## config.mk

```make
export PLATFORM = asap7
export DESIGN_NAME = lcd_ctrl_flat
export DESIGN_NICKNAME = d
export VERILOG_FILES = /design/src/rtl/lcd_pkg.sv /design/src/rtl/lcd_ctrl_if.sv /design/src/rtl/lcd_byte_writer.sv /design/src/rtl/lcd_ctrl.sv /design/src/flat_wrapper.sv
export SDC_FILE = /design/constraint.sdc
export NUM_CORES = 1
export LEC_CHECK = 0
export BUFFER_PORTS_ARGS = -buffer_cell BUFx2_ASAP7_75t_R
export CAP_MARGIN = 20
export CELL_PAD_IN_SITES_DETAIL_PLACEMENT = 2
export CELL_PAD_IN_SITES_GLOBAL_PLACEMENT = 2
export CORE_MARGIN = 1
export CORE_UTILIZATION = 43
export CORNER = BC
export DETAILED_ROUTE_END_ITERATION = 7
export PLACE_DENSITY = 0.84
export SLEW_MARGIN = 25
export SYNTH_ARGS = -nofsm -noshare
export SYNTH_HDL_FRONTEND = slang
export SYNTH_SLANG_ARGS = --single-unit
```

## constraint.sdc

```tcl
# times in ps, capacitances in fF
create_clock -name clk -period 741 [get_ports clk]
set_clock_uncertainty 15 [all_clocks]
set_input_delay 74.1 -clock clk [delete_from_list [all_inputs] [get_ports clk]]
set_output_delay 74.1 -clock clk [all_outputs]
set_load 5 [all_outputs]
```

## src/rtl/lcd_pkg.sv

```systemverilog
// lcd_pkg: sequencer states, writer phases and
// HD44780 command bytes shared by the lcd_ctrl slice.
package lcd_pkg;

    typedef enum logic [2:0] {
        POWERUP,
        INIT,
        IDLE,
        ADDR,
        CHAR
    } state_t;

    typedef enum logic [1:0] {
        WR_IDLE,
        WR_SETUP,
        WR_HIGH,
        WR_WAIT
    } wr_state_t;

    localparam logic [7:0] CMD_FUNC  = 8'h38;
    localparam logic [7:0] CMD_ON    = 8'h0C;
    localparam logic [7:0] CMD_CLR   = 8'h01;
    localparam logic [7:0] CMD_ENTRY = 8'h06;
    localparam logic [7:0] CMD_LINE0 = 8'h80;
    localparam logic [7:0] CMD_LINE1 = 8'hC0;

    function automatic logic [7:0] init_cmd(input logic [1:0] step);
        logic [7:0] c;
        unique case (step)
            2'd0:    c = CMD_FUNC;
            2'd1:    c = CMD_ON;
            2'd2:    c = CMD_CLR;
            default: c = CMD_ENTRY;
        endcase
        return c;
    endfunction

    // Counts are zero-based, so the largest wait needs
    // only $clog2 of itself.
    function automatic int cnt_width(input int a, input int b, input int c);
        int m;
        m = a;
        if (b > m) m = b;
        if (c > m) m = c;
        return (m < 2) ? 1 : $clog2(m);
    endfunction

endpackage

```

## src/rtl/lcd_ctrl_if.sv

```systemverilog
// lcd_ctrl_if: text-source fetch port plus LCD pins.
// master = sequencer side, slave = text source / panel side.
interface lcd_ctrl_if;
    logic       char_line;
    logic [3:0] char_idx;
    logic [7:0] char_data;
    logic       lcd_rs;
    logic       lcd_rw;
    logic       lcd_en;
    logic [7:0] lcd_data;

    modport master (
        output char_line, char_idx,
        output lcd_rs, lcd_rw, lcd_en, lcd_data,
        input  char_data
    );

    modport slave (
        input  char_line, char_idx,
        input  lcd_rs, lcd_rw, lcd_en, lcd_data,
        output char_data
    );
endinterface

```

## src/rtl/lcd_byte_writer.sv

```systemverilog
// lcd_byte_writer: one byte = setup, E high, E low wait.
// start/rs/wr_byte/long_wait in; done, lcd_en/rs/data out.
module lcd_byte_writer
    import lcd_pkg::*;
#(
    parameter int E_PULSE  = 25,
    parameter int CMD_WAIT = 2000,
    parameter int CLR_WAIT = 82000,
    parameter int CW       = 17
) (
    input  logic       clk,
    input  logic       rst,
    input  logic       start,
    input  logic       rs,
    input  logic [7:0] wr_byte,
    input  logic       long_wait,
    output logic       done,
    output logic       lcd_en,
    output logic       lcd_rs,
    output logic [7:0] lcd_data
);
    localparam logic [CW-1:0] E_LAST = CW'(E_PULSE - 1);
    localparam logic [CW-1:0] N_LAST = CW'(CMD_WAIT - 1);
    localparam logic [CW-1:0] C_LAST = CW'(CLR_WAIT - 1);

    wr_state_t     st_q, st_d;
    logic [CW-1:0] cnt_q, cnt_d;
    logic          long_q, long_d;
    logic          en_q, en_d;
    logic          rs_q, rs_d;
    logic [7:0]    data_q, data_d;
    logic [CW-1:0] w_last;

    assign w_last = long_q ? C_LAST : N_LAST;

    always_ff @(posedge clk) begin
        if (rst) begin
            st_q   <= WR_IDLE;
            cnt_q  <= '0;
            long_q <= 1'b0;
            en_q   <= 1'b0;
            rs_q   <= 1'b0;
            data_q <= 8'h00;
        end else begin
            st_q   <= st_d;
            cnt_q  <= cnt_d;
            long_q <= long_d;
            en_q   <= en_d;
            rs_q   <= rs_d;
            data_q <= data_d;
        end
    end

    always_comb begin
        st_d   = st_q;
        cnt_d  = cnt_q;
        long_d = long_q;
        en_d   = en_q;
        rs_d   = rs_q;
        data_d = data_q;
        done   = 1'b0;
        unique case (st_q)
            WR_SETUP: begin
                st_d  = WR_HIGH;
                cnt_d = '0;
                en_d  = 1'b1;
            end
            WR_HIGH: begin
                if (cnt_q == E_LAST) begin
                    st_d  = WR_WAIT;
                    cnt_d = '0;
                    en_d  = 1'b0;
                end else begin
                    cnt_d = cnt_q + 1'b1;
                end
            end
            WR_WAIT: begin
                if (cnt_q == w_last) begin
                    done = 1'b1;
                    st_d = WR_IDLE;
                end else begin
                    cnt_d = cnt_q + 1'b1;
                end
            end
            default: ;
        endcase
        // The caller restarts in the done cycle, so a start
        // overrides the return to idle with no gap.
        if (start) begin
            st_d   = WR_SETUP;
            cnt_d  = '0;
            rs_d   = rs;
            data_d = wr_byte;
            long_d = long_wait;
        end
    end

    assign lcd_en   = en_q;
    assign lcd_rs   = rs_q;
    assign lcd_data = data_q;

endmodule

```

## src/rtl/lcd_ctrl.sv

```systemverilog
// lcd_ctrl: HD44780 16x2 sequencer (power-up, init, frames).
// clk/rst/refresh in; busy, frame_done out; bus = fetch + pins.
module lcd_ctrl
    import lcd_pkg::*;
#(
    parameter int E_PULSE   = 25,
    parameter int CMD_WAIT  = 2000,
    parameter int CLR_WAIT  = 82000,
    parameter int INIT_WAIT = 2000000
) (
    input  logic       clk,
    input  logic       rst,
    input  logic       refresh,
    lcd_ctrl_if.master bus,
    output logic       busy,
    output logic       frame_done
);
    localparam int CW = cnt_width(INIT_WAIT, CLR_WAIT, CMD_WAIT);
    localparam logic [CW-1:0] IW_LAST = CW'(INIT_WAIT - 1);

    state_t        state_q, state_d;
    logic [CW-1:0] pw_q, pw_d;
    logic [1:0]    step_q, step_d;
    logic [3:0]    col_q, col_d;
    logic          line_q, line_d;
    logic          pend_q, pend_d;
    logic          fd_q, fd_d;

    logic       start;
    logic       s_rs;
    logic [7:0] s_byte;
    logic       wr_done;

    always_ff @(posedge clk) begin
        if (rst) begin
            state_q <= POWERUP;
            pw_q    <= '0;
            step_q  <= 2'd0;
            col_q   <= 4'd0;
            line_q  <= 1'b0;
            pend_q  <= 1'b0;
            fd_q    <= 1'b0;
        end else begin
            state_q <= state_d;
            pw_q    <= pw_d;
            step_q  <= step_d;
            col_q   <= col_d;
            line_q  <= line_d;
            pend_q  <= pend_d;
            fd_q    <= fd_d;
        end
    end

    // col_q is the next column to fetch; it advances when
    // its byte is started, so the address is already set up
    // for the following fetch. Wrapping to 0 ends a line.
    always_comb begin
        state_d = state_q;
        pw_d    = pw_q;
        step_d  = step_q;
        col_d   = col_q;
        line_d  = line_q;
        pend_d  = pend_q;
        fd_d    = 1'b0;
        start   = 1'b0;
        s_rs    = 1'b0;
        s_byte  = 8'h00;
        if (state_q != IDLE && refresh) pend_d = 1'b1;
        unique case (state_q)
            POWERUP: begin
                if (pw_q == IW_LAST) begin
                    start   = 1'b1;
                    s_byte  = CMD_FUNC;
                    step_d  = 2'd0;
                    state_d = INIT;
                end else begin
                    pw_d = pw_q + 1'b1;
                end
            end
            INIT: begin
                if (wr_done) begin
                    if (step_q == 2'd3) begin
                        pend_d  = 1'b1;
                        state_d = IDLE;
                    end else begin
                        start  = 1'b1;
                        s_byte = init_cmd(step_q + 2'd1);
                        step_d = step_q + 2'd1;
                    end
                end
            end
            IDLE: begin
                if (pend_q || refresh) begin
                    pend_d  = 1'b0;
                    line_d  = 1'b0;
                    col_d   = 4'd0;
                    start   = 1'b1;
                    s_byte  = CMD_LINE0;
                    state_d = ADDR;
                end
            end
            ADDR: begin
                if (wr_done) begin
                    start   = 1'b1;
                    s_rs    = 1'b1;
                    s_byte  = bus.char_data;
                    col_d   = col_q + 4'd1;
                    state_d = CHAR;
                end
            end
            CHAR: begin
                if (wr_done) begin
                    if (col_q != 4'd0) begin
                        start  = 1'b1;
                        s_rs   = 1'b1;
                        s_byte = bus.char_data;
                        col_d  = col_q + 4'd1;
                    end else if (!line_q) begin
                        line_d  = 1'b1;
                        start   = 1'b1;
                        s_byte  = CMD_LINE1;
                        state_d = ADDR;
                    end else begin
                        line_d  = 1'b0;
                        fd_d    = 1'b1;
                        state_d = IDLE;
                    end
                end
            end
            default: state_d = POWERUP;
        endcase
    end

    lcd_byte_writer #(
        .E_PULSE  (E_PULSE),
        .CMD_WAIT (CMD_WAIT),
        .CLR_WAIT (CLR_WAIT),
        .CW       (CW)
    ) u_wr (
        .clk       (clk),
        .rst       (rst),
        .start     (start),
        .rs        (s_rs),
        .wr_byte   (s_byte),
        .long_wait (!s_rs && s_byte == CMD_CLR),
        .done      (wr_done),
        .lcd_en    (bus.lcd_en),
        .lcd_rs    (bus.lcd_rs),
        .lcd_data  (bus.lcd_data)
    );

    assign bus.char_line = line_q;
    assign bus.char_idx  = 4'd15 - col_q;
    assign bus.lcd_rw    = 1'b0;
    assign busy          = (state_q != IDLE);
    assign frame_done    = fd_q;

endmodule

```

## src/flat_wrapper.sv

```systemverilog
// flat-port wrapper written by rule: the top's interface ports become plain ports
module lcd_ctrl_flat import lcd_pkg::*;
#(
    parameter int E_PULSE   = 25,
    parameter int CMD_WAIT  = 2000,
    parameter int CLR_WAIT  = 82000,
    parameter int INIT_WAIT = 2000000
)
  (clk, rst, refresh, busy, frame_done, bus_char_line, bus_char_idx, bus_lcd_rs, bus_lcd_rw, bus_lcd_en, bus_lcd_data, bus_char_data);
  lcd_ctrl_if bus_i ();
  input  logic clk;
  input  logic rst;
  input  logic refresh;
  output logic busy;
  output logic frame_done;
  output wire logic [$bits(bus_i.char_line)-1:0] bus_char_line;
  output wire logic [$bits(bus_i.char_idx)-1:0] bus_char_idx;
  output wire logic [$bits(bus_i.lcd_rs)-1:0] bus_lcd_rs;
  output wire logic [$bits(bus_i.lcd_rw)-1:0] bus_lcd_rw;
  output wire logic [$bits(bus_i.lcd_en)-1:0] bus_lcd_en;
  output wire logic [$bits(bus_i.lcd_data)-1:0] bus_lcd_data;
  input wire logic [$bits(bus_i.char_data)-1:0] bus_char_data;
  assign bus_char_line = bus_i.char_line;
  assign bus_char_idx = bus_i.char_idx;
  assign bus_lcd_rs = bus_i.lcd_rs;
  assign bus_lcd_rw = bus_i.lcd_rw;
  assign bus_lcd_en = bus_i.lcd_en;
  assign bus_lcd_data = bus_i.lcd_data;
  assign bus_i.char_data = bus_char_data;
  lcd_ctrl #(.E_PULSE(E_PULSE), .CMD_WAIT(CMD_WAIT), .CLR_WAIT(CLR_WAIT), .INIT_WAIT(INIT_WAIT)) u_core (.clk(clk), .rst(rst), .refresh(refresh), .bus(bus_i), .busy(busy), .frame_done(frame_done));
endmodule
```

==> out/summary.md, run 1 <==
The run gives 47 ps as the clock latency on the worst-skew pair. The main combinational cell family by area after synthesis was simple AND/OR/NAND/NOR gates. The initial utilization of the core area, before any placement, comes to 43.7%. Data on the critical path arrives at its endpoint at 409 ps. The logs give 63 for the violation count after the first detailed-route iteration and 2 for the maximum clock path buffer count.

The height of the die is 12.9 µm, and the worst slew slack as a fraction of its limit is 54.3%. Setup total negative slack on the finished layout was measured at 0 ps. DFFHQNx1_ASAP7_75t_R is the most common cell in the netlist. The fraction of layout instances using a drive strength above 1 is 29.9%. The number of library cell types mapped by synthesis was 33; the post-CTS clock slew at the launch and capture registers of the worst setup and hold paths was 16 ps.

After detailed routing, the average wire length per cell comes to 2.01 µm. For this run, the total global-route usage over all layers was measured as 7.89%. Critical path capture point type: a flip-flop. The root buffer cell chosen for the clock tree is BUFx4_ASAP7_75t_R. Max-cap violations in this run came to 0. The post-layout minimum cycle time is 381 ps, and the compound-cell area share of the yosys netlist is 15.8%.

For the number of resized instances in the post-cts repair step, the log shows 0. Entering global routing, the biggest net connects 39 pins. In this run the remaining antenna-violating nets after routing total 0. The layer with the highest usage after global routing is M2. The multi-input combinational cells in the finished layout cover a total of 28.3 µm².

The quantity of I/O buffers inserted on ports was 27. The first-pass GRT wire length was 1700 µm. The cell count after synthesis came out at 408. In the global route stage, M4 resource usage came out at 2.07%.

The run gives 0 as the hold-fix buffer count after cts. TritonCTS built the clock tree. The number of I/O pins was 29. The tools report the number of max-slew violations in the final report as 0. The number of clock buffers added by TritonCTS is 9. The logs give 56.2 µm² for the final design instance area without fill and 3602 for the via count. The number of rows in the core area is 40, and the horizontal die dimension is 12.9 µm. The final count of hold timing violations was 0. The area of the mapped netlist is 51.2 µm².

Classification of the worst-slack hold path: flip-flop to flip-flop. The number of nets handed over by synthesis was 419. The tools report the post-detailed-placement cell area as 54.3 µm². Power spread over the standard cell area amounts to 5070 nW/µm². In this run, synthesis produced a sequential element count of 67. The synthesized area per cell is 0.126 µm², and the count of fill cells added during filler insertion is 786.

The stage delay of the slowest cell on the critical path came out at 82 ps. Of the total synthesized cell area, the portion taken by XOR and XNOR cells is 3.76%. After synthesis, flip-flops and latches occupy 38.1% of the total area. At the end of routability-driven placement, the weighted congestion stood at 0.558. For the pin with the worst max-slew slack, the measured transition is 146 ps. Setup violations remaining at the end of the flow were counted as 0. The worst setup path is of the flip-flop to flip-flop kind.

In this run the post-CTS setup repair buffer count came out at 0. The remaining routing DRC violations was 0; the post-synthesis share of cell area spent on and, or, nand and nor gates was 35.7%. The number of levels the H-tree was split into is 3, and the placed wire-length estimate after detailed placement is 773 µm. The largest individual stage delay along the critical path comes from the cell OA211x2_ASAP7_75t_R.

Post-synthesis adder-cell area fraction: 0%. The flow ran to the end, and the final reports show no timing, DRC or antenna violations. The run gives 360 ps as the worst setup slack after layout.

The core area came out at 117 µm². For this design the static power due to leakage is 36.5 nW. Traced cell by cell, the critical path runs through OR4x1 -> NOR2x1 -> OA211x2 -> AND3x1 -> AOI211x1 -> OA211x2 -> AND2x4.

The run gives 0 as the leftover overflow at the end of global routing. Sorting the synthesized cells by area gives the leading types as DFFHQNx1_ASAP7_75t_R, AND3x1_ASAP7_75t_R, NAND2x1_ASAP7_75t_R. After the last flow step, the layout net total stands at 442. Placement-stage worst setup slack: 365 ps.

Of all cell types, the one taking the most synthesized area is DFFHQNx1_ASAP7_75t_R. At the worst endpoint, the required time is 769 ps. Summed over all layers, the routed wires come to 1030 µm.

The repair_antennas step left the layout with diodes totalling 0. The fmax is 2.62 GHz, and the async set or reset register ratio after synthesis is 0%. By count the netlist is led by DFFHQNx1_ASAP7_75t_R, INVx1_ASAP7_75t_R, AND3x1_ASAP7_75t_R, NAND2x1_ASAP7_75t_R, OR3x1_ASAP7_75t_R.

In the global route stage, M3 resource usage came out at 15.0%. In this run the worst path has a maximum fanout of 17. The portion of synthesized cell area occupied by the leading cell type is 38.1%.

In the routed layout, each cell is associated on average with a via count of 6.99. The die covers 167 µm². The count of TritonRoute iterations in the first routing pass came out at 3. In the final layout, flip-flops and latches occupy 19.5 µm². The worst setup path is launched from a flip-flop. Setup repair after global routing left no endpoint under its margin. The tools report the via count of the first global-routing pass as 3549.

Number of clock sinks seen by CTS: 67. Across the VDD grid, the largest voltage drop is 2500 µV. The tools report the number of warning messages in the yosys log as 1. For this run, the share of the core covered by cells in the final layout is 47.9%.

Among all flip-flop cells after synthesis, the most frequent one is DFFHQNx1_ASAP7_75t_R. In the global route stage, M2 resource usage came out at 18.7%. Of the available clock period, the critical path in the final layout requires 51.4%. Cell repeated most along the worst path: OA211x2_ASAP7_75t_R. The area growth from synthesis to layout is 9.64%.
where the power goes:
part            total, W  switching [W]  leakage [nW]  internal (W)
clock           0.000110      0.0000472          1.54     0.0000627
sequential      0.000147     0.00000490          11.0      0.000142
combinational  0.0000285      0.0000146          24.0     0.0000138
stage by stage:
step | power [W] | cells | hold slack (ps)
final | 0.000285 | 515 | 22.9
after global routing | 0.000293 | 515 | 23.4
after CTS | 0.000287 | 515 | 22.3
after detailed placement | 0.000180 | 500 | 22.1
after global placement | 0.000179 | 500 | 21.6
after floorplan | 0.000177 | 408 | 19.1
routing by layer:
layer / routed length (µm) / vias to the layer above
M2: 466 / 2000
M7: 0 / -
M5: 29 / 0
M4: 47 / 35
M3: 492 / 100
M1: - / 1467
M6: 0 / 0
registers in the layout (all words and copies together) (netlist names):
register,cells
u_core.bus.char_line,1
u_core.col_q,4
u_core.frame_done,1
u_core.pend_q,1
u_core.pw_q,21
u_core.state_q,3
u_core.step_q,2
u_core.u_wr.cnt_q,21
u_core.u_wr.lcd_data,8
u_core.u_wr.lcd_en,1
u_core.u_wr.lcd_rs,1
u_core.u_wr.long_q,1
u_core.u_wr.st_q,2
area by class of cell:
cell class                      count  area share (%)
Clock buffer                       15            3.35
Inverter                           47            3.66
Multi-Input combinational cell    277            50.3
Sequential cell                    67            34.8
Tap cell                           80            4.15
Tie cell                            1          0.0778
Timing Repair Buffer               28            3.66
layout by cell type (no fill, tap or decap), drive strengths merged, types with 8 or more instances in the layout:
| cell type | count |
|---|---|
| BUF | 43 |
| NAND2 | 36 |
| DFFHQN | 67 |
| OR4 | 12 |
| AND3 | 45 |
| AND2 | 23 |
| OA211 | 12 |
| OR2 | 16 |
| AO21 | 15 |
| OA21 | 13 |
| AND4 | 11 |
| NOR2 | 15 |
| OR3 | 25 |
| INV | 47 |
| XNOR2 | 8 |
cells by family (layout without fill, tap and decap cells):
kind of cell    count (synthesis)  in the layout
flops                          67             67
buf+inv                        63             90
other cells                     1              1
compound gates                 70             70
simple gates                  195            195
xor+xnor                       12             12
worst max-delay path: cells and delay by family (launching register included):
| kind | cells | cell delay (ps) |
|---|---|---|
| AO/OA/AOI/OAI | 3 | 182 |
| AND/OR/NAND/NOR | 4 | 114 |
| flip-flops | 1 | 56 |
path summary, 6_finish.rpt:
path	slack (ps)	startpoint	depth (start not counted)	end
max	360	u_core.u_wr.cnt_q[0]$_SDFFE_PP0P_	7	u_core.u_wr.cnt_q[20]$_SDFFE_PP0P_
min	23	u_core.u_wr.lcd_data[0]$_SDFFE_PP0P_	1	u_core.u_wr.lcd_data[0]$_SDFFE_PP0P_
max reg2reg	360	u_core.u_wr.cnt_q[0]$_SDFFE_PP0P_	7	u_core.u_wr.cnt_q[20]$_SDFFE_PP0P_
min reg2reg	23	u_core.u_wr.lcd_data[0]$_SDFFE_PP0P_	1	u_core.u_wr.lcd_data[0]$_SDFFE_PP0P_
Note: power is estimated with default switching activity, not from simulation.
==> run 2, diff against run 1 <==
--- a/config.mk
+++ b/config.mk
@@ -5,15 +5,16 @@
 export SDC_FILE = /design/constraint.sdc
 export NUM_CORES = 1
 export LEC_CHECK = 0
+export ABC_AREA = 1
 export BUFFER_PORTS_ARGS = -buffer_cell BUFx2_ASAP7_75t_R
 export CAP_MARGIN = 20
 export CELL_PAD_IN_SITES_DETAIL_PLACEMENT = 2
 export CELL_PAD_IN_SITES_GLOBAL_PLACEMENT = 2
 export CORE_MARGIN = 1
-export CORE_UTILIZATION = 43
+export CORE_UTILIZATION = 40
 export CORNER = BC
 export DETAILED_ROUTE_END_ITERATION = 7
-export PLACE_DENSITY = 0.84
+export PLACE_DENSITY = 0.79
 export SLEW_MARGIN = 25
 export SYNTH_ARGS = -nofsm -noshare
 export SYNTH_HDL_FRONTEND = slang
==> constraint.sdc (replaced) <==
# times in ps, capacitances in fF
create_clock -name clk -period 395 [get_ports clk]
set_clock_uncertainty 15 [all_clocks]
set_input_delay 39.5 -clock clk [delete_from_list [all_inputs] [get_ports clk]]
set_output_delay 39.5 -clock clk [all_outputs]
set_load 5 [all_outputs]
==> run 2 against run 1 <==
Total power increased by 81%. Core utilization fell by 4.8 points. Via count increased by 38%. Critical path depth up 2. Non-clock buffer count up 3. Sequential share of layout area decreased by 9.2 points. Synthesized cell count up 54%. First-iteration DRC count increased by 1.6%. Register-to-register slack worse by 280 ps. Die area grew 43%. Clock power grew 75%. Area after synthesis grew 41%. Critical path type unchanged. Critical endpoint is now u_core.u_wr.cnt_q[8]$_SDFFE_PP0P_.
==> out/summary.md, run 2 <==
The detail-routed net length per standard cell works out to 2.02 µm (+0.75%). The run gives 0 (unchanged) as the total setup violations reported at the end of the flow. The aggregate global-route resource usage is 7.92% (+0.034 points). The number of max-capacitance violations reported is 0 (unchanged).

The count of buffering cells on the critical path with inverters included works out to 1 (+1). The number of vias per cell after detailed routing is 6.64 (-5.1%). TritonCTS built the clock tree.

The via count is 4958 (+38%). For the violation count after the first detailed-route iteration, the log shows 64 (+1.6%). The number of library cell types mapped by synthesis was 36 (+9.1%). Height of the die: 15.4 µm (+20%). The critical path goes through NAND2x2 -> NOR2x1 -> NAND2x1 -> OAI21x1 -> NAND3x2 -> NAND2x1 -> BUFx6f -> OR3x1 -> AOI21x1. Final weighted congestion in routability-driven placement: 0.548 (-1.7%).

The run gives 3.18 GHz (+21%) as the fmax. Floorplan die area: 238 µm² (+43%). The worst setup slack after layout is 80.3 ps (-280 ps), and the final worst-path cycle share is 79.7% (+28 points). The number of max-slew violations in the final report is 0 (unchanged). The critical path depth in cells works out to 9 (+2). The synthesized area per cell works out to 0.115 µm² (-8.6%). For the routed wire length, the log shows 1510 µm (+46%). The transition time at the pin with the least slew margin was 139 ps (-6.89 ps). The flow ran to the end, and the final reports show no timing, DRC or antenna violations. The flip-flop and latch count after synthesis is 67 (unchanged). The area of the mapped netlist is 72.2 µm² (+41%), and the count of TritonRoute iterations in the first routing pass is 4 (+1). The tools report the initial cell density of the core as 40.8% (-3.0 points). Leaving out fill and tap cells, the most frequent cell in the layout is INVx1_ASAP7_75t_R.

The async set or reset register ratio after synthesis is 0% (unchanged), and the number of resized instances in the post-cts repair step is 0 (unchanged). The worst setup path is of the flip-flop to flip-flop kind. The most common cell in the synthesized netlist was INVx1_ASAP7_75t_R. The cell sitting at the root of the clock tree is a BUFx4_ASAP7_75t_R. The logs give 732 (+46%) for the number of instances in the placed design and 3.41 ps (-19.5 ps) for the worst hold slack after final layout. Reported leakage power: 48.0 nW (+31%). Setup repair after global routing left no endpoint under its margin. The post-layout minimum cycle time is 315 ps (-66.3 ps), and the register area share after synthesis is 27.0% (-11 points).

The net count of the mapped netlist was 640 (+53%). The worst setup path is captured at a flip-flop. The portion of synthesized cell area occupied by the leading cell type works out to 27.0% (-11 points). The area overhead of the layout relative to synthesis came out at 5.83%. The areal power density over the cells is 6740 nW/µm² (+33%). The commonest cells after synthesis are INVx1_ASAP7_75t_R, NOR2x1_ASAP7_75t_R, NAND2x1_ASAP7_75t_R, DFFHQNx1_ASAP7_75t_R, AOI21x1_ASAP7_75t_R. In the layout the commonest cells are INVx1_ASAP7_75t_R, NOR2x1_ASAP7_75t_R, NAND2x1_ASAP7_75t_R, DFFHQNx1_ASAP7_75t_R, AOI21x1_ASAP7_75t_R. The tools report the endpoint required time on the critical path as 414 ps (-356 ps). The stage delay of the slowest cell on the critical path is 65 ps (-17 ps). For the worst slew slack as a fraction of its limit, the log shows 56.5% (+2.2 points).

The cell that appears most often on the critical path is NAND2x1_ASAP7_75t_R. The placement-stage worst setup slack is 82.8 ps (-282 ps), and the largest net degree at the start of global routing is 28 (-28%). Length in cells of the worst reg-to-reg path: 9 (+2). The run gives 1180 µm (+52%) as the placed wire-length estimate after detailed placement. The tools report the first-pass GRT wire length as 2470 µm (+46%). Among all flip-flop cells after synthesis, the most frequent one is DFFHQNx1_ASAP7_75t_R. The number of nets in the layout was 657 (+49%). The kind of cell with the highest combined delay along the critical path is simple AND/OR/NAND/NOR gates. The maximum fanout count along the critical path is 21 (+4). The post-CTS clock slew at the launch and capture registers of the worst setup and hold paths works out to 19 ps (+3 ps). Remaining number of nets flagged by the antenna check after routing: 0 (unchanged).

The worst ir drop on vdd came out at 1670 µV (-33%). The quantity of I/O buffers inserted on ports was 27 (unchanged). For the leftover overflow at the end of global routing, the log shows 0 (unchanged).

The cell type contributing the most total cell area after synthesis is DFFHQNx1_ASAP7_75t_R. Synthesized instance count: 629 (+54%). The depth of the worst hold-timing path was 4 (+3); the number of clock sinks seen by CTS was 67 (unchanged). Number of levels the H-tree was split into: 3 (unchanged).

By area the synthesized netlist is led by DFFHQNx1_ASAP7_75t_R, NOR2x1_ASAP7_75t_R, NAND2x1_ASAP7_75t_R. The logs give 177 µm² (+51%) for the core area and 0 (unchanged) for the remaining routing DRC violations. The tools report the via count of the first global-routing pass as 5227 (+47%).

The tightest min-delay check is of the input pin to flip-flop type. The clock latency on the worst-skew pair was 48 ps (about the same); the number of warning messages in the yosys log was 1 (unchanged). The number of buffers inserted by post-CTS setup repair was 0 (unchanged). The horizontal die dimension came out at 15.4 µm (+20%). The library cell contributing the largest single delay on the critical path was DFFHQNx1_ASAP7_75t_R. The number of buffers created by CTS is 9 (unchanged), and the data arrival time at the worst-slack endpoint is 333 ps (-76 ps).

The final count of hold timing violations is 0 (unchanged), and the maximum clock path buffer count is 2 (unchanged). The hold-fix buffer count after cts came out at 1 (+1). STA classifies the critical path startpoint as a flip-flop. The number of antenna repair diodes is 0 (unchanged).

Setup TNS: 0 ps (unchanged). The logs give 49 (+23%) for the number of rows in the core area and 747 (+45%) for the post-route non-filler standard cell count. The tools report the number of I/O pins as 29 (unchanged).

The fraction of layout instances using a drive strength above 1 came out at 17.6% (-12 points).
[run 2: path summary, 6_finish.rpt]
kind | from | endpoint | slack, ps
max | u_core.u_wr.cnt_q[16]$_SDFFE_PP0P_ | u_core.u_wr.cnt_q[8]$_SDFFE_PP0P_ | 80
max reg2reg | u_core.u_wr.cnt_q[16]$_SDFFE_PP0P_ | u_core.u_wr.cnt_q[8]$_SDFFE_PP0P_ | 80
min reg2reg | u_core.u_wr.lcd_data[1]$_SDFFE_PP0P_ | u_core.u_wr.lcd_data[1]$_SDFFE_PP0P_ | 20
min | bus_char_data[5] | u_core.u_wr.lcd_data[5]$_SDFFE_PP0P_ | 3
[run 2: worst register-to-register path: stages, from the launching register on]
cell                  delay, ps
DFFHQNx1_ASAP7_75t_R         65
NAND2x2_ASAP7_75t_R          22
NOR2x1_ASAP7_75t_R           13
NAND2x1_ASAP7_75t_R          13
OAI21x1_ASAP7_75t_R          17
NAND3x2_ASAP7_75t_R          40
NAND2x1_ASAP7_75t_R          42
BUFx6f_ASAP7_75t_R           35
OR3x1_ASAP7_75t_R            31
AOI21x1_ASAP7_75t_R           9
[run 2: logic make-up after synthesis]
| logic type | share of synthesized area [%] |
|---|---|
| simple gates | 38.9 |
| compound gates | 21.3 |
| buf+inv | 9.83 |
| flops | 27.0 |
| xor+xnor | 2.89 |
| other cells | 0.0606 |
[run 2: routing by layer]
metal  GRT usage, %  wire length (µm)  vias up  share of wire, %
M7                0                 0        -                 0
M6                0                 0        0                 0
M5             2.36                37        0               2.4
M4             1.30                39       33               2.6
M3             17.1               797      103                53
M2             17.4               638     2779                42
M1                -                 -     2043                 -
[run 2: layout make-up]
type,count,area (µm²)
repair buffers,31,2.36
multi-input cells,437,45.5
clock inverters,1,0.0729
well taps,98,2.86
flip-flops and latches,67,19.5
fillers,1217,101
tie cells,1,0.0437
inverters,99,4.45
clock buffers,13,1.57
[run 2: power breakdown]
part	total, W	internal [W]	switching (W)
clock	0.000192	0.0000988	0.0000935
sequential	0.000266	0.000261	0.00000402
combinational	0.0000574	0.0000180	0.0000394
total	0.000515	0.000378	0.000137
[run 2: per-stage QoR]
step,total power (W),cell area (µm²),util [%]
5_1_grt,0.000531,76.4,43.1
6_report,0.000515,76.4,43.1
4_1_cts,0.000520,76.4,43.1
2_1_floorplan,0.000327,72.2,-
3_5_place_dp,0.000333,74.7,42.2
3_3_place_gp,0.000331,74.7,42.2
==> run 3, diff against run 2 <==
--- a/config.mk
+++ b/config.mk
@@ -11,10 +11,10 @@
 export CELL_PAD_IN_SITES_DETAIL_PLACEMENT = 2
 export CELL_PAD_IN_SITES_GLOBAL_PLACEMENT = 2
 export CORE_MARGIN = 1
-export CORE_UTILIZATION = 40
+export CORE_UTILIZATION = 36
 export CORNER = BC
 export DETAILED_ROUTE_END_ITERATION = 7
-export PLACE_DENSITY = 0.79
+export PLACE_DENSITY = 0.75
 export SLEW_MARGIN = 25
 export SYNTH_ARGS = -nofsm -noshare
 export SYNTH_HDL_FRONTEND = slang
==> constraint.sdc (replaced) <==
# times in ps, capacitances in fF
create_clock -name clk -period 275 [get_ports clk]
set_clock_uncertainty 15 [all_clocks]
set_input_delay 27.5 -clock clk [delete_from_list [all_inputs] [get_ports clk]]
set_output_delay 27.5 -clock clk [all_outputs]
set_load 5 [all_outputs]
==> run 3 against run 2 <==
Via count rose by 3.9%. Die area rose by 9.6%. Critical endpoint is now u_core.u_wr.cnt_q[16]$_SDFFE_PP0P_. Final cell count rose by 5.2%. Core utilization fell by 3.1 points. Final area rose by 3.7%. Global-route usage fell by 0.26 points. Flip-flop and latch count did not move. Sequential share of layout area fell by 0.92 points. Sequential power rose by 43%. Non-clock buffer count rose by 32. Critical path type unchanged. Largest power group unchanged. Total power rose by 44%.
==> out/summary.md, run 3 (same netlist as run 2, synthesis figures left out) <==
Sort of element at the start of the critical path: a flip-flop. The number of rows in the core area is 52 (+6.1%), and the remaining routing DRC violations is 0 (unchanged). The first-pass GRT wire length was 2590 µm (+4.8%); the areal power density over the cells was 9380 nW/µm² (+39%). The placed wire-length estimate after detailed placement is 1250 µm (+5.8%).

For the final weighted congestion in routability-driven placement, the log shows 0.553 (+0.97%). The height of the die came out at 16.2 µm (+4.7%). In the layout the commonest cells are INVx1_ASAP7_75t_R, NOR2x1_ASAP7_75t_R, NAND2x1_ASAP7_75t_R, DFFHQNx1_ASAP7_75t_R, AOI21x1_ASAP7_75t_R.

Depth of the worst hold-timing path: 5 (+1). The register-to-register setup slack is 9 ps (-71 ps). Leaving out fill and tap cells, the most frequent cell in the layout is INVx1_ASAP7_75t_R.

STA classifies the critical path endpoint as a flip-flop. The setup TNS is 0 ps (unchanged), and the via count is 5153 (+3.9%). The post-CTS clock slew at the launch and capture registers of the worst setup and hold paths was 18 ps (about the same); the remaining number of nets flagged by the antenna check after routing was 0 (unchanged). The flow ran to the end, and the final reports show no timing, DRC or antenna violations. The transition time at the pin with the least slew margin came out at 91.8 ps (-47.5 ps). The post-layout minimum cycle time was 266 ps (-48.6 ps); the data arrival time at the worst-slack endpoint was 284 ps (-49 ps).

For the initial cell density of the core, the log shows 36.5% (-4.3 points). The combined flip-flop and latch cell area is 19.5 µm² (unchanged). The worst setup slack after layout is 8.83 ps (-71.4 ps). The worst slew slack as a fraction of its limit is 71.3% (+15 points). The number of max-slew violations in the final report came out at 0 (unchanged). The fraction of layout instances using a drive strength above 1 is 21.7% (+4.1 points). For the worst ir drop on vdd, the log shows 2290 µV (+37%).

The launch point of the worst reg-to-reg path was u_core.u_wr.cnt_q[8]$_SDFFE_PP0P_. The setup path with the least slack is of type flip-flop to flip-flop. The classification of the worst-slack hold path was input pin to flip-flop.

The placement-stage worst setup slack came out at 8.10 ps (-74.7 ps). The tools report the aggregate global-route resource usage as 7.66% (-0.26 points). The tools report the number of buffers inserted by post-CTS setup repair as 0 (unchanged).

The number of buffers created by CTS is 9 (unchanged). The run gives 261 µm² (+9.6%) as the floorplan die area. The tools report the core area as 198 µm² (+12%). The tools report the number of clock sinks seen by CTS as 67 (unchanged).

In this run the clock root is driven by a BUFx4_ASAP7_75t_R. The logs give 29 (unchanged) for the number of I/O pins and 3 (unchanged) for the number of levels the H-tree was split into. The detail-routed net length per standard cell is 2.02 µm (about the same).

For the reported leakage power, the log shows 51.6 nW (+7.4%). The leftover overflow at the end of global routing came out at 0 (unchanged). The area taken by multi-input logic gates was 45.5 µm² (unchanged); the final worst-path cycle share was 96.8% (+17 points). The run gives 0 (unchanged) as the number of max-capacitance violations reported. The maximum fanout count along the critical path was 17 (-19%); the number of antenna repair diodes was 0 (unchanged). TritonCTS built the clock tree. Worst hold path startpoint: bus_char_data[7]. Count of fill cells added during filler insertion: 1259 (+3.5%). The fmax is 3.76 GHz (+18%).

The worst register-to-register path ends at u_core.u_wr.cnt_q[16]$_SDFFE_PP0P_. The count of TritonRoute iterations in the first routing pass was 4 (unchanged); the number of nets in the layout was 689 (+4.9%). The number of vias per cell after detailed routing is 6.56 (-1.2%).

The worst hold path terminates at u_core.u_wr.lcd_data[7]$_SDFFE_PP0P_. The horizontal die dimension is 16.2 µm (+4.7%). The tools report the via count of the first global-routing pass as 5270 (+0.82%).

The logs give 0 (unchanged) for the final count of hold timing violations and 2 (unchanged) for the maximum clock path buffer count. The total setup violations reported at the end of the flow was 0 (unchanged). The tools report the utilization after layout as 40.1% (-3.1 points).

The endpoint required time on the critical path was 293 ps (-120 ps). The quantity of I/O buffers inserted on ports came out at 27 (unchanged). Setup repair after global routing left no endpoint under its margin.

The run gives 50 (-22%) as the violation count after the first detailed-route iteration. The clock latency on the worst-skew pair is 48 ps (about the same), and the length in cells of the worst reg-to-reg path is 10 (+1). Compared with the post-synthesis result, the final layout area differs by 9.77%. Largest net degree at the start of global routing: 18 (-36%).

For the routed wire length, the log shows 1590 µm (+5.2%).
==> run 3: cell types whose count changed in the layout (fill, tap and decap cells not counted), sizes merged <==
cell  before  now
BUF       44   75
INV      100  102
==> run 3: worst max-delay path, cell delays in order (launching register included) <==
cell	delay [ps]
DFFHQNx1_ASAP7_75t_R	53
NOR2x2_ASAP7_75t_R	20
NAND2x1_ASAP7_75t_R	16
INVx1_ASAP7_75t_R	10
NAND2x1_ASAP7_75t_R	11
OAI21x1_ASAP7_75t_R	17
INVx1_ASAP7_75t_R	17
NOR3x1_ASAP7_75t_R	17
AOI21x1_ASAP7_75t_R	18
NAND2x2_ASAP7_75t_R	29
AOI21x1_ASAP7_75t_R	19
==> run 3: worst max path at each step <==
stage,start,endpoint,cells after the start
floorplan,u_core.u_wr.cnt_q[8]$_SDFFE_PP0P_,u_core.u_wr.cnt_q[3]$_SDFFE_PP0P_,10
global placement,u_core.u_wr.cnt_q[8]$_SDFFE_PP0P_,u_core.col_q[1]$_SDFFE_PP0P_,11
detailed placement,u_core.u_wr.cnt_q[8]$_SDFFE_PP0P_,u_core.col_q[1]$_SDFFE_PP0P_,11
CTS,u_core.u_wr.cnt_q[8]$_SDFFE_PP0P_,u_core.col_q[0]$_SDFFE_PP0P_,11
global route,u_core.u_wr.cnt_q[8]$_SDFFE_PP0P_,u_core.col_q[0]$_SDFFE_PP0P_,11
finish,u_core.u_wr.cnt_q[8]$_SDFFE_PP0P_,u_core.u_wr.cnt_q[16]$_SDFFE_PP0P_,10
==> run 3: area by class of cell <==
cell class              instances  share of cell area [%]
multi-input cells             437                    57.4
flip-flops and latches         67                    24.6
repair buffers                 63                    6.34
inverters                      99                    5.63
well taps                     104                    3.82
clock buffers                  12                    1.75
clock inverters                 3                   0.313
tie cells                       1                  0.0552
==> run 3: where the power goes <==
part	total, W	internal, W	switching, W
clock network	0.000274	0.000127	0.000147
logic	0.0000900	0.0000322	0.0000577
registers	0.000381	0.000375	0.00000548
total	0.000744	0.000534	0.000210
==> run 3: per-layer routing <==
metal  wire [µm]  vias to the layer above  global-route usage [%]
M1             -                     2108                       -
M2           675                     2906                    17.1
M3           827                      108                    16.4
M4            55                       31                    1.33
M5            32                        0                    2.14
M6             0                        0                       0
M7             0                        -                       0
==> run 3: timing repair <==
item,4_1_cts,5_1_grt
endpoints found under the hold margin,18,0
resized for setup,0,1
hold buffers,10,0
endpoints found under the setup margin,0,5
==> run 3: metrics by stage <==
| stage | hold slack, ps | area (µm²) | power, W | instances |
|---|---|---|---|---|
| after floorplan | 14.7 | 72.2 | 0.000470 | 629 |
| after global placement | 19.8 | 76.9 | 0.000481 | 761 |
| after detailed placement | 20.2 | 76.9 | 0.000482 | 761 |
| after CTS | 0.456 | 79.3 | 0.000751 | 786 |
| after global routing | 0.979 | 79.3 | 0.000768 | 786 |
| final | 2.72 | 79.3 | 0.000744 | 786 |
